### src/rtl/fan_pkg.sv
// Shared types and constants for the fan motor PWM driver and the panel encoder.
package fan_pkg;

    typedef logic [2:0] level_t;

    typedef enum logic [1:0] {
        IDLE      = 2'd0,
        RAMP_UP   = 2'd1,
        RAMP_DOWN = 2'd2,
        HOLD      = 2'd3
    } ramp_state_t;

    localparam int LED_W      = 7;
    localparam int NUM_LEVELS = 8;

    // Thermometer code for each wind level; index = number of lit segments.
    localparam logic [LED_W-1:0] THERM_CODE [0:NUM_LEVELS-1] = '{
        7'b0000000,
        7'b0000001,
        7'b0000011,
        7'b0000111,
        7'b0001111,
        7'b0011111,
        7'b0111111,
        7'b1111111
    };

    typedef struct packed {
        level_t level;
        logic   valid;
    } therm_dec_t;

    // Decode a thermometer code; anything not in the table is reported invalid.
    function automatic therm_dec_t therm2level(input logic [LED_W-1:0] code);
        therm_dec_t res;
        res.level = '0;
        res.valid = 1'b0;
        for (int i = 0; i < NUM_LEVELS; i++) begin
            if (code == THERM_CODE[i]) begin
                res.level = level_t'(i);
                res.valid = 1'b1;
            end
        end
        return res;
    endfunction

endpackage

### src/rtl/fan_pwm_gen.sv
// PWM period counter, end-of-period strobe and registered duty compare.
module fan_pwm_gen
    import fan_pkg::*;
#(
    parameter int STEP = 10
) (
    input  logic   clk,
    input  logic   rst,
    input  level_t level,
    output logic   boundary,
    output logic   pwm
);

    localparam int PERIOD = 7 * STEP;
    localparam int CNT_W  = (PERIOD > 1) ? $clog2(PERIOD) : 1;

    logic [CNT_W-1:0] cnt_q, cnt_d;
    logic             pwm_q, pwm_d;

    // Next counter value and duty compare; level is only updated at a
    // boundary, so each period is compared against a single level.
    always_comb begin
        // NOTE: every signal written here gets a value on every path first,
        // otherwise synthesis infers a latch to hold the old value.
        cnt_d    = cnt_q + 1'b1;
        boundary = (cnt_q == CNT_W'(PERIOD - 1));
        if (boundary) begin
            cnt_d = '0;
        end
        pwm_d = (int'(cnt_q) < int'(level) * STEP);
    end

    // Counter and registered PWM output.
    always_ff @(posedge clk or posedge rst) begin
        if (rst) begin
            // NOTE: state uses non-blocking assignments so every flop samples
            // pre-edge values regardless of statement order.
            cnt_q <= '0;
            pwm_q <= 1'b0;
        end else begin
            cnt_q <= cnt_d;
            pwm_q <= pwm_d;
        end
    end

    assign pwm = pwm_q;

endmodule

### src/rtl/fan_pwm_driver.sv
// Samples the panel's thermometer code, ramps the applied level toward the
// decoded target one step per RAMP_PERIODS PWM periods, and drives the PWM.
module fan_pwm_driver
    import fan_pkg::*;
#(
    parameter int STEP         = 10,
    parameter int RAMP_PERIODS = 2
) (
    input  logic             clk,
    input  logic             rst,
    input  logic [LED_W-1:0] led,
    output logic             pwm,
    output logic [2:0]       level,
    output logic             busy,
    output logic             fault
);

    localparam int RC_W = (RAMP_PERIODS > 1) ? $clog2(RAMP_PERIODS) : 1;

    logic [LED_W-1:0] led_q;
    level_t           target_q, target_d;
    logic             fault_q, fault_d;
    logic             target_chg;
    therm_dec_t       dec;

    level_t           level_q, level_d;
    logic [RC_W-1:0]  ramp_cnt_q, ramp_cnt_d;
    ramp_state_t      state_q, state_d;
    logic             boundary;
    logic             tick;

    // Where the applied level stands relative to the target.
    function automatic ramp_state_t dir_state(input level_t lvl, input level_t tgt);
        if (tgt > lvl) begin
            return RAMP_UP;
        end else if (tgt < lvl) begin
            return RAMP_DOWN;
        end
        return HOLD;
    endfunction

    // Decode the sampled code; an invalid code keeps the last good target.
    always_comb begin
        dec        = therm2level(led_q);
        target_d   = dec.valid ? dec.level : target_q;
        fault_d    = ~dec.valid;
        target_chg = (target_d != target_q);
    end

    // Ramp FSM: step spacing counter, level update and next state.
    always_comb begin
        state_d    = state_q;
        level_d    = level_q;
        ramp_cnt_d = ramp_cnt_q;
        // A target update landing on a boundary suppresses that step.
        tick       = boundary && !target_chg;

        if ((target_q != level_q) && tick) begin
            if (ramp_cnt_q == RC_W'(RAMP_PERIODS - 1)) begin
                ramp_cnt_d = '0;
                level_d    = (target_q > level_q) ? level_q + 1'b1 : level_q - 1'b1;
            end else begin
                ramp_cnt_d = ramp_cnt_q + 1'b1;
            end
        end

        // A new target restarts the step spacing from zero.
        if (target_chg) begin
            ramp_cnt_d = '0;
        end

        case (state_q)
            IDLE: begin
                if (target_q != '0) begin
                    state_d = dir_state(level_d, target_q);
                end
            end
            RAMP_UP, RAMP_DOWN, HOLD: begin
                // Reaching the target holds; a reversed target flips direction.
                state_d = dir_state(level_d, target_q);
            end
            default: state_d = IDLE;
        endcase

        // Safety stop: zero target drops the level at once, off-boundary.
        if (target_q == '0) begin
            level_d    = '0;
            ramp_cnt_d = '0;
            state_d    = IDLE;
        end
    end

    // Input sample, decode and ramp registers.
    always_ff @(posedge clk or posedge rst) begin
        if (rst) begin
            led_q      <= '0;
            target_q   <= '0;
            fault_q    <= 1'b0;
            level_q    <= '0;
            ramp_cnt_q <= '0;
            state_q    <= IDLE;
        end else begin
            led_q      <= led;
            target_q   <= target_d;
            fault_q    <= fault_d;
            level_q    <= level_d;
            ramp_cnt_q <= ramp_cnt_d;
            state_q    <= state_d;
        end
    end

    fan_pwm_gen #(
        .STEP (STEP)
    ) u_pwm_gen (
        .clk      (clk),
        .rst      (rst),
        .level    (level_q),
        .boundary (boundary),
        .pwm      (pwm)
    );

    assign level = level_q;
    assign busy  = (level_q != target_q);
    assign fault = fault_q;

endmodule

### config.mk
export PLATFORM = asap7
export DESIGN_NAME = fan_pwm_driver
export DESIGN_NICKNAME = d
export VERILOG_FILES = /design/src/rtl/fan_pkg.sv /design/src/rtl/fan_pwm_gen.sv /design/src/rtl/fan_pwm_driver.sv
export SDC_FILE = /design/constraint.sdc
export NUM_CORES = 1
export LEC_CHECK = 0
export ABC_AREA = 0
export BUFFER_PORTS_ARGS = -buffer_cell BUFx4_ASAP7_75t_R
export CAP_MARGIN = 15
export CELL_PAD_IN_SITES_DETAIL_PLACEMENT = 1
export CELL_PAD_IN_SITES_GLOBAL_PLACEMENT = 1
export CORE_MARGIN = 1
export CORE_UTILIZATION = 30
export CORNER = TC
export CTS_BUF_LIST = BUFx8_ASAP7_75t_R
export DETAILED_ROUTE_END_ITERATION = 8
export PLACE_DENSITY_LB_ADDON = 0.08
export SYNTH_ARGS = -nofsm -noshare
export SYNTH_HDL_FRONTEND = slang
export SYNTH_HIERARCHICAL = 1
export SYNTH_MINIMUM_KEEP_SIZE = 0
export SYNTH_SLANG_ARGS = --single-unit
### constraint.sdc
# times in ps, capacitances in fF
create_clock -name clk -period 990 [get_ports clk]
set_input_delay 297 -clock clk [delete_from_list [all_inputs] [get_ports clk]]
set_output_delay 297 -clock clk [all_outputs]
set_load 5 [all_outputs]
* After elaboration in Yosys (flattened, before gate mapping)
Index checks and enable logic that the tools add are counted.
** Word-level totals
- Bits in registers :: 23
- Output and inout port bits :: 6
- Word-level logic and storage cells :: 53
** Cells by class
- Add/subtract/negate cells :: 4
- Multiply operators :: 1
- Magnitude comparators :: 2
- Eq/ne operators :: 11
- Multiplexer cells :: 18
- Bitwise logic cells :: 1
- Reductions and logical operators :: 9
** Operator list (number)
- less-than comparator 8 x 32 -> 1 bit :: 1
- 2-to-1 mux 4 bit :: 6
- 2-to-1 mux 3 bit :: 5
- == test 7 bit (second input constant) :: 2
- inequality test 3 bit :: 3
- adder 7 x 1 -> 7 bit (second input constant) :: 1
- == test 7 x 1 -> 1 bit (second input constant) :: 1
- == test 7 x 2 -> 1 bit (second input constant) :: 1
- == test 7 x 3 -> 1 bit (second input constant) :: 1
- == test 7 x 4 -> 1 bit (second input constant) :: 1
- == test 7 x 5 -> 1 bit (second input constant) :: 1
- == test 7 x 6 -> 1 bit (second input constant) :: 1
- logical NOT 7 bit :: 1
- 2-to-1 mux 7 bit :: 1
- multiplier 3 x 3 -> 6 bit (second input constant) :: 1
- 2-to-1 mux 1 bit :: 5
- nonzero test 2 bit :: 2
- adder 3 x 1 -> 3 bit (second input constant) :: 1
- greater-than comparator 3 bit :: 1
- logical NOT 3 bit :: 1
- nonzero test 3 bit :: 1
- subtractor 3 x 1 -> 3 bit (second input constant) :: 1
- logical AND 1 bit :: 2
- 2-to-1 mux 2 bit :: 1
- 4 further kinds :: 4

* Logic depth before layout (Yosys ltp)
Gate-level depths: netlist of the first run.
- Word-level depth :: 17
- Depth in mapped cells :: 8

* Hierarchy
Netlist of the first run, hierarchy kept.
** Modules (own cells, without submodules)
- fan_pwm_driver :: times used 1, cells each 88, area an instance 12.947 um^2, seq. area each 5.686 um^2
- fan_pwm_gen :: times used 1, cells each 48, area an instance 7.057 um^2, seq. area each 3.033 um^2

* Worst setup path after synthesis of the first run
No wires, ideal clock.
- Kind :: register -> output
- Start point :: register target_q[2]
- End point :: output busy
- Arrival time :: 162.4 ps
- Path slack :: 530.6 ps
- Stages on the path, launching flop included :: 4
- Buffers on the path :: 1
- Cell sequence :: DFFASRHQNx1 > XOR2x2 > OR3x1 > BUFx6f
** On the way
- Cells in the longest elaborated chain, start to end :: 1
** Ends and longest elaborated chain
- from (decl) :: RTL line fan_pwm_driver.sv:21 : level_t target_q, target_d;
- from (signal assigned) :: RTL line fan_pwm_driver.sv:104 : target_q <= target_d;
- inequality test 3 bit :: RTL line fan_pwm_driver.sv:123 : assign busy = (level_q != target_q);
- to (decl) :: RTL line fan_pwm_driver.sv:14 : output logic busy,
Every way passes these cells.

* Worst setup path in the final report of the first run
Same ends and word-level chain as after synthesis.

==> impl_metrics.toml, run 1 <==
[outcome]
status = "finished, final reports clean"

[sta]
worst_slew_pin_slew_ps = 124.4
rsz0062_at_grt = "no"
layout_min_cycle_time_ps = 536.3
hold_ws_ps = 67.04
hold_violations = 0
report.final.slew_viol_count = 0
tns_ps = 0
fmax_mhz = 1865
relSlewSlack = 0.6112
finClkSkew_ps = 1.976
period_share = 0.5418
finalSetupViolCount = 0

[die]
die-area_um2 = 103.3
die_height_um = 10.17
core_region_area_um2 = 63.42
die_w_um = 10.17
start_util = 0.3154
io_pins = 15
rows = 29

[clock_network]
cts_setup_buffers = 0
cts_tree = "built"
postCtsHoldBufs = 0
clkLatencyLatePin_ps = 46
cts_root_buffer = "BUFx8"
clock_sinks = 23
h-tree-depth = 1
cts_resized = 0
cts_buffers = 3
path_clk_slew_ps = 16
cts.path.max_buffers = 2

[cells_and_area]
fin_util = 0.3795
fin_nets = 181
drive_gt1_frac = 0.3176
design_area_um2 = 24.07
area_delta_synth_final_pct = 20.33
multiInputGateArea_um2 = 9.871
regArea_um2 = 8.719
n_fill_cell = 368
diodes = 0

[synth]
ys_types = 34
yosysTopAreaCell = "DFFASRHQNx1"
postSynthAreaPerCell_um2 = 0.1471
syn_inst = 136
syn_area_um2 = 20.00
ys_ff_latch = 23
synth_top_area_share = 0.4359
synthTopCellsByArea = "DFFASRHQNx1 (44%), XOR2x2 (5.6%), AO21x1 (4.4%)"
ys_seq_area_frac = 0.4359
synth_warnings = 33

[power]
comb_power_share = 0.243
sw_frac_of_total = 0.3157
p_switching_uw = 17.88
pwr-share-clk = 0.339
p_per_area_mw_per_mm2 = 2353
p_seq_frac = 0.419
irDropWorstVdd_uv = 637.5
p_leak_uw = 0.01868
internal-power_uw = 38.74

[global_routing]
grt_pass1_wl_um = 605
gr-usage-all-layers = 0.04678
grt_max_degree = 16
grt_pass1_vias = 1250
overflow = 0

[worst_setup_path]
cp_cell_sequence = "XOR2x2 > OR3x1 > BUFx4"
crit_family = "flip-flops"
path_class = "reg -> out"
slowest_stage = "DFFASRHQNx1"
setup.worst_path.end_class = "primary output"
cp-start-kind = "register"
cpPeakStageDelay_ps = 82
critPathBufInv = 1
critPathRequiredTime_ps = 693
critical_path_arrival_ps = 239
cp_max_fo = 6

[detailed_routing]
first_pass_iters = 3
route.detailed.drc = 0
viasPerCell = 5.487
drt-total-wl_um = 355
vias = 1251
wire_per_inst_um = 1.557
antenna_left = 0
first_iter_violations = 14

[min_path]
worstHoldPathType = "reg -> reg"

[placed_design]
dp_hpwl_um = 288.7
port_buffers = 14
gp_congestion = 0.5550
postPlaceCellArea_um2 = 23.50

[job]
drv_cap = 0
==> layer usage <==
layer	track usage	wire, µm	up-vias
M4	0.01531	21	8
M6	0	0	0
M1	-	-	501
M5	0.01469	7	0
M2	0.1115	159	705
M7	0	0	-
M3	0.08762	167	37
==> cell families (layout without fill, tap and decap cells) <==
| kind of cell | after synthesis | after routing | share of synthesized area |
|---|---|---|---|
| other cells | 2 | 23 | 0.004373 |
| buf+inv | 23 | 36 | 0.06633 |
| fa+ha+maj | 1 | 1 | 0.01020 |
| flops | 23 | 23 | 0.4359 |
| compound gates | 34 | 34 | 0.1837 |
| xor+xnor | 10 | 10 | 0.08090 |
| simple gates | 43 | 43 | 0.2187 |
==> power by group through the flow <==
stage	sequential, µW	combinational, µW	clock, µW
final	23.7	13.8	19.2
after global routing	24.0	14.6	20.4
after CTS	23.7	13.8	19.7
after detailed placement	24.2	13.8	0
after global placement	24.1	13.7	0
after floorplan	23.9	12.2	0
==> per-stage QoR <==
step                power [µW]  std cells  worst slack [ps]
finish                   56.63        228             453.7
global placement         37.81        224             505.2
global route             58.96        228             444.9
CTS                      57.33        228             451.6
detailed placement       38.05        224             502.9
floorplan                36.05        157             530.6
==> worst register-to-register path, delay by kind of cell, from the launching register on <==
kind / cells / stage delay (ps)
flops: 1 / 82
simple gates: 5 / 196
compound gates: 2 / 51
==> final cells by class <==
cell class / instances / share of cell area
flip-flops and latches: 23 / 0.3622
well taps: 58 / 0.07026
clock inverters: 1 / 0.001817
inverters: 18 / 0.03271
repair buffers: 14 / 0.05936
multi-input cells: 88 / 0.4101
tie cells: 23 / 0.04179
clock buffers: 3 / 0.02180
==> synth_stat cells <==
cell type and count:
AND4x1 4, OR4x2 2, OR2x4 2, BUFx3 2, NAND2x1 6, OA22x2 1
AO22x1 1, BUFx2 1, AND3x2 1, OAI21x1 5, XNOR2x1 1, AND3x4 1
OA21x2 6, FAx1 1, AO21x2 1, OR3x1 9, NOR2x2 1, TIEHIx1 2
AND3x1 3, BUFx6f 2, XNOR2x2 2, AND5x2 1, AND2x2 3, AO21x1 10
NOR2x1 5, AOI211x1 1, AOI21x1 3, XOR2x2 7, OR4x1 1, DFFASRHQNx1 23
OR2x2 3, INVx1 18, AND5x1 1, OA211x2 6
==> placed cells by master (no fill, tap or decap), drive strengths merged <==
master | synthesis | layout
AOI21 | 3 | 3
OR2 | 5 | 5
OAI21 | 5 | 5
AND3 | 5 | 5
OA21 | 6 | 6
FA | 1 | 1
BUF | 5 | 17
DFFASRHQN | 23 | 23
XNOR2 | 3 | 3
AO22 | 1 | 1
XOR2 | 7 | 7
NAND2 | 6 | 6
AND5 | 2 | 2
OA22 | 1 | 1
AND4 | 4 | 4
INV | 18 | 19
OA211 | 6 | 6
AO21 | 11 | 11
TIEHI | 2 | 23
AOI211 | 1 | 1
OR3 | 9 | 9
AND2 | 3 | 3
OR4 | 3 | 3
NOR2 | 6 | 6
==> registers in the layout, indices dropped and copies added (netlist names) <==
name and count:
level 3, u_pwm_gen/pwm 1, ramp_cnt_q 1, target_q 3, led_q 7, fault 1, u_pwm_gen/cnt_q 7
==> worst paths after layout <==
path	from	endpoint	slack [ps]	cells past startpoint
max in group asynchronous	rst	ramp_cnt_q	679	2
min in group asynchronous	rst	u_pwm_gen/cnt_q[1]	272	2
worst min-delay path	u_pwm_gen/cnt_q[0]	u_pwm_gen/cnt_q[0]	67	0
worst max register to register	u_pwm_gen/cnt_q[2]	level[1]	643	7
worst min register to register	u_pwm_gen/cnt_q[0]	u_pwm_gen/cnt_q[0]	67	0
worst max-delay path	target_q[2]	busy	454	3
Note: power is estimated with default switching activity, not from simulation.
==> run 2, diff against run 1 <==
--- a/config.mk
+++ b/config.mk
@@ -5,7 +5,7 @@
 export SDC_FILE = /design/constraint.sdc
 export NUM_CORES = 1
 export LEC_CHECK = 0
-export ABC_AREA = 0
+export ABC_AREA = 1
 export BUFFER_PORTS_ARGS = -buffer_cell BUFx4_ASAP7_75t_R
 export CAP_MARGIN = 15
 export CELL_PAD_IN_SITES_DETAIL_PLACEMENT = 1
==> constraint.sdc (replaced) <==
# times in ps, capacitances in fF
create_clock -name clk -period 532 [get_ports clk]
set_input_delay 159.6 -clock clk [delete_from_list [all_inputs] [get_ports clk]]
set_output_delay 159.6 -clock clk [all_outputs]
set_load 5 [all_outputs]
==> run 2 against run 1 <==
Against the previous run:
- hold slack lost 11 ps
- first-iteration DRC count increased by 21%
- largest power group is now combinational cells
- global-route usage down 0.39 points
- clock skew increased by 0.63 ps
- cell area increased by 28%
- critical path depth increased by 2
- register-to-register slack got worse by 440 ps
- critical path type unchanged
- core utilization decreased by 2.5 points
- critical endpoint unchanged
- synthesized cell count grew 51%
- non-clock buffer count is the same
- sequential share of layout area is 7.9 points lower
- sequential cell count did not move
==> impl_metrics.toml, run 2 <==
[outcome]
status = "finished, final reports clean"

[detailed_routing]
wire_per_inst_um = 1.434
route.detailed.drc = 0
antenna_left = 0
viasPerCell = 5.219
drt-total-wl_um = 433
first_pass_iters = 3
first_iter_violations = 17
vias = 1576

[die]
die_w_um = 11.52
die-area_um2 = 132.6
rows = 34
io_pins = 15
start_util = 0.3131
core_region_area_um2 = 86.75
die_height_um = 11.52

[synth]
syn_area_um2 = 27.16
synthTopCellsByArea = "DFFASRHQNx1 (32%), NOR2x1 (9.3%), OAI21x1 (8.2%)"
synth_comb_area_leader = "simple AND/OR/NAND/NOR gates"
synthXorXnorAreaFrac = 0.01181
ys_types = 29
synth_top_area_share = 0.3210
synth_fa_ha_area_frac = 0.007515
yosysTopAreaCell = "DFFASRHQNx1"
synthTopCellsByCount = "INVx1 (29), NOR2x1 (29), NAND2x1 (24)"
ys_ff_latch = 23
postSynthAreaPerCell_um2 = 0.1325
synthFlopType = "DFFASRHQNx1"
synth_warnings = 33
ys_seq_area_frac = 0.3210
syn_inst = 205
synthSimpleGateAreaFrac = 0.3790
async_flop_share = 1.000
synth-compound-area-share = 0.1680

[worst_setup_path]
slowest_stage = "DFFASRHQNx1"
cpPeakStageDelay_ps = 77
cp_cell_sequence = "INVx2 > AOI22x1 > INVx1 > OR5x1 > BUFx4"
cp-start-kind = "register"
cp_max_fo = 7
critical_path_arrival_ps = 272
setup.worst_path.end_class = "primary output"
path_class = "reg -> out"
critPathRequiredTime_ps = 372

[placed_design]
gp_congestion = 0.5264
post-place-ws_ps = 151.2
port_buffers = 14
dp_hpwl_um = 372.2

[power]
p_leak_uw = 0.02199
power.total_uw = 192.4
p_per_area_mw_per_mm2 = 6261
irDropWorstVdd_uv = 1518

[clock_network]
cts_buffers = 3
postCtsHoldBufs = 0
cts_resized = 0
path_clk_slew_ps = 18
cts_setup_buffers = 0
cts.path.max_buffers = 2
h-tree-depth = 1
clkLatencyLatePin_ps = 46
cts_tree = "built"
cts_root_buffer = "BUFx8"
clock_sinks = 23

[cells_and_area]
area_delta_synth_final_pct = 13.15
drive_gt1_frac = 0.2094
regArea_um2 = 8.719
multiInputGateArea_um2 = 15.38
fin_nets = 245
diodes = 0
final_common_cell = "INVx1"
reg_top3 = "led_q (7), u_pwm_gen/cnt_q (7)"
fin_util = 0.3543
final_cell_mix = "INVx1 (30), NOR2x1 (29), NAND2x1 (24)"
n_fill_cell = 520

[sta]
report.final.slew_viol_count = 0
worst_slack_ps = 100.7
rsz0062_at_grt = "no"
period_share = 0.8108
hold_violations = 0
finClkSkew_ps = 2.603
worst_slew_pin_slew_ps = 132.8
finalSetupViolCount = 0
layout_min_cycle_time_ps = 431.3
relSlewSlack = 0.5849
hold_ws_ps = 56.49
fmax_mhz = 2318
tns_ps = 0

[job]
drv_cap = 0

[global_routing]
grt_pass1_vias = 1600
overflow = 0
gr-usage-all-layers = 0.04291
grt_max_degree = 16
grt_pass1_wl_um = 734

[min_path]
worstHoldPathType = "reg -> reg"
-- run 2: cell types whose count changed in the layout (fill, tap and decap cells not counted), moves of 9 or more --
| cell | change |
|---|---|
| NAND3x1 | +9 |
| NAND2x1 | +18 |
| AOI21x1 | +11 |
| NOR2x1 | +24 |
| INVx1 | +11 |
| OAI21x1 | +14 |
-- run 2: area by class of cell --
class                   count  area share
inverters                  35     0.05361
repair buffers             14     0.04649
flip-flops and latches     23      0.2837
well taps                  68     0.06452
clock buffers               3     0.01708
clock inverters             1    0.001423
multi-input cells         135      0.5005
tie cells                  23     0.03273
-- run 2: cells by family after synthesis --
| group | count (synthesis) |
|---|---|
| compound gates | 40 |
| other cells | 2 |
| xor+xnor | 2 |
| simple gates | 92 |
| fa+ha+maj | 1 |
| flops | 23 |
| buf+inv | 45 |
-- run 2: final timing paths --
kind | from | end | slack (ps) | cells after the start
hold / removal | ramp_cnt_q | ramp_cnt_q | 56 | 1
setup reg to reg | led_q[3] | level[2] | 200 | 12
setup / recovery | target_q[2] | busy | 101 | 5
hold reg to reg | ramp_cnt_q | ramp_cnt_q | 56 | 1
max in group asynchronous | rst | target_q[1] | 355 | 2
min in group asynchronous | rst | u_pwm_gen/cnt_q[3] | 135 | 2
-- run 2: per-layer routing --
| metal | wire [µm] | global-route usage | vias up |
|---|---|---|---|
| M5 | 11 | 0.01391 | 0 |
| M6 | 0 | 0 | 0 |
| M3 | 207 | 0.08457 | 37 |
| M2 | 199 | 0.1012 | 866 |
| M4 | 15 | 0.009265 | 10 |
| M7 | 0 | 0 | - |
| M1 | - | - | 663 |
-- run 2: metrics by stage --
stage,instance area (µm²),cells
2_1_floorplan,28.08,226
3_3_place_gp,30.17,298
3_5_place_dp,30.17,298
4_1_cts,30.73,302
5_1_grt,30.73,302
6_report,30.73,302
-- run 2: critical path, delay by kind of cell, from the launching register on --
kind / cells / cell delay [ps]
buf+inv: 3 / 77
compound gates: 1 / 27
flops: 1 / 77
simple gates: 1 / 44
-- run 2: report_power, final --
group	internal [µW]	leakage (µW)	switching (µW)
registers	47.8	0.00396	8.23
clock network	19.6	0.000742	17.1
logic	35.1	0.0173	64.6
total	102	0.0220	89.9
==> run 3, diff against run 2 <==
==> constraint.sdc (replaced) <==
# times in ps, capacitances in fF
create_clock -name clk -period 380 [get_ports clk]
set_input_delay 114 -clock clk [delete_from_list [all_inputs] [get_ports clk]]
set_output_delay 114 -clock clk [all_outputs]
set_load 5 [all_outputs]
==> run 3 against run 2 <==
Against the previous run:
- sequential cell count unchanged
- via count up 4.4%
- cell area up 2.6%
- die area unchanged
- first-iteration DRC count up 24%
- clock skew up 0.19 ps
- total power up 43%
- register-to-register slack worse by 150 ps
- non-clock buffer count up 9
- final cell count up 3.0%
==> impl_metrics.toml, run 3 (synthesis gave the netlist of run 2 again) <==
[die]
core_region_area_um2 = 86.75
die_height_um = 11.52
start_util = 0.3131
io_pins = 15
die_w_um = 11.52
die-area_um2 = 132.6
rows = 34

[job]
drv_cap = 0

[worst_setup_path]
critical_path_arrival_ps = 249
slowest_stage = "DFFASRHQNx1"
setup.worst_path.end_class = "primary output"
path_class = "reg -> out"
cpPeakStageDelay_ps = 63
cp_cell_sequence = "INVx2 > AOI22x1 > INVx1 > OR5x1 > BUFx4"
critPathRequiredTime_ps = 266
cp_max_fo = 7
cp-start-kind = "register"

[clock_network]
clkLatencyLatePin_ps = 47
h-tree-depth = 1
cts_root_buffer = "BUFx8"
path_clk_slew_ps = 18
cts.path.max_buffers = 2
cts_resized = 0
cts_tree = "built"
postCtsHoldBufs = 0
clock_sinks = 23
cts_buffers = 3

[cells_and_area]
drive_gt1_frac = 0.2428
n_fill_cell = 516
area_delta_synth_final_pct = 16.10
stdcell_count = 311
multiInputGateArea_um2 = 15.38
final_cell_mix = "INVx1 (29), NOR2x1 (29), NAND2x1 (24)"
fin_nets = 254
diodes = 0
reg_top3 = "led_q (7), u_pwm_gen/cnt_q (7)"
regArea_um2 = 8.719
design_area_um2 = 31.54

[outcome]
status = "finished, final reports clean"

[min_path]
worstHoldPathType = "reg -> reg"

[power]
p_per_area_mw_per_mm2 = 8754
p_leak_uw = 0.02343
irDropWorstVdd_uv = 2175

[detailed_routing]
dr_wl_m4_um = 13
route.detailed.drc = 0
wl_m2_um = 217
m3_length_um = 202
first_iter_violations = 21
vias = 1645
drt-total-wl_um = 444
wire_per_inst_um = 1.428
viasPerCell = 5.289
antenna_left = 0
first_pass_iters = 3

[sta]
tns_ps = 0
relSlewSlack = 0.5784
period_share = 0.9559
rsz0062_at_grt = "no"
layout_min_cycle_time_ps = 363.2
finClkSkew_ps = 2.794
fmax_mhz = 2753
worst_slew_pin_slew_ps = 134.9
hold_violations = 0
report.final.slew_viol_count = 0
finalSetupViolCount = 0

[global_routing]
grt_pass1_wl_um = 769
grt_max_degree = 16
gr-usage-all-layers = 0.04502
overflow = 0
grt_pass1_vias = 1617

[placed_design]
postPlaceCellArea_um2 = 30.60
placedCellCount = 303
gp_congestion = 0.5381
dp_hpwl_um = 379.4
port_buffers = 14
run 3: cell types whose count changed in the layout (fill, tap and decap cells not counted), sizes merged:
cell,before,now
BUF,17,26
run 3: final timing paths:
check / from / endpoint / slack (ps) / cells after the start
setup / recovery: target_q[2] / busy / 17 / 5
min in group asynchronous: rst / u_pwm_gen/cnt_q[0] / 89 / 2
hold / removal: ramp_cnt_q / ramp_cnt_q / 55 / 1
hold reg to reg: ramp_cnt_q / ramp_cnt_q / 55 / 1
max in group asynchronous: rst / level[1] / 248 / 2
setup reg to reg: led_q[3] / level[0] / 53 / 12
run 3: critical path: cells and delay by family (launching register included):
kind,cells,cell delay [ps]
flip-flops,1,63
AO/OA/AOI/OAI,1,26
AND/OR/NAND/NOR,1,43
buffers and inverters,3,71
run 3: metrics by stage:
step,total power [µW],hold slack (ps),util,worst slack [ps]
after floorplan,199.6,54.08,-,68.65
after global placement,222.7,56.77,0.3528,47.72
after detailed placement,222.9,56.51,0.3528,43.93
after CTS,276.3,56.12,0.3605,2.956
after global routing,289.5,57.34,0.3635,4.592
final,276.1,55.17,0.3635,16.77
run 3: final cells by class:
cell class / instances / share of cell area
clock buffer: 3 / 0.01664
clock inverter: 1 / 0.001849
inverter: 35 / 0.05224
multi-input combinational: 135 / 0.4877
sequential: 23 / 0.2765
tap: 68 / 0.06288
tie: 23 / 0.03190
timing repair buffer: 23 / 0.07027
run 3: what timing repair did:
| action | 4_1_cts | 5_1_grt |
|---|---|---|
| pin swaps | 0 | 0 |
| setup buffers | 1 | 3 |
| endpoints found under the setup margin | 1 | 1 |
run 3: where the power goes:
part / internal, µW / switching, µW / total, µW
Sequential: 66.9 / 10.6 / 77.4
Clock: 27.7 / 24.2 / 51.9
Combinational: 54.7 / 92.1 / 147
run 3: metal layers:
layer | vias up | global-route usage | share of wire
M7 | - | 0 | 0
M6 | 0 | 0 | 0
M5 | 0 | 0.01453 | 0.025
M4 | 10 | 0.01166 | 0.029
M3 | 32 | 0.08343 | 0.45
M2 | 922 | 0.1109 | 0.49
M1 | 681 | - | -
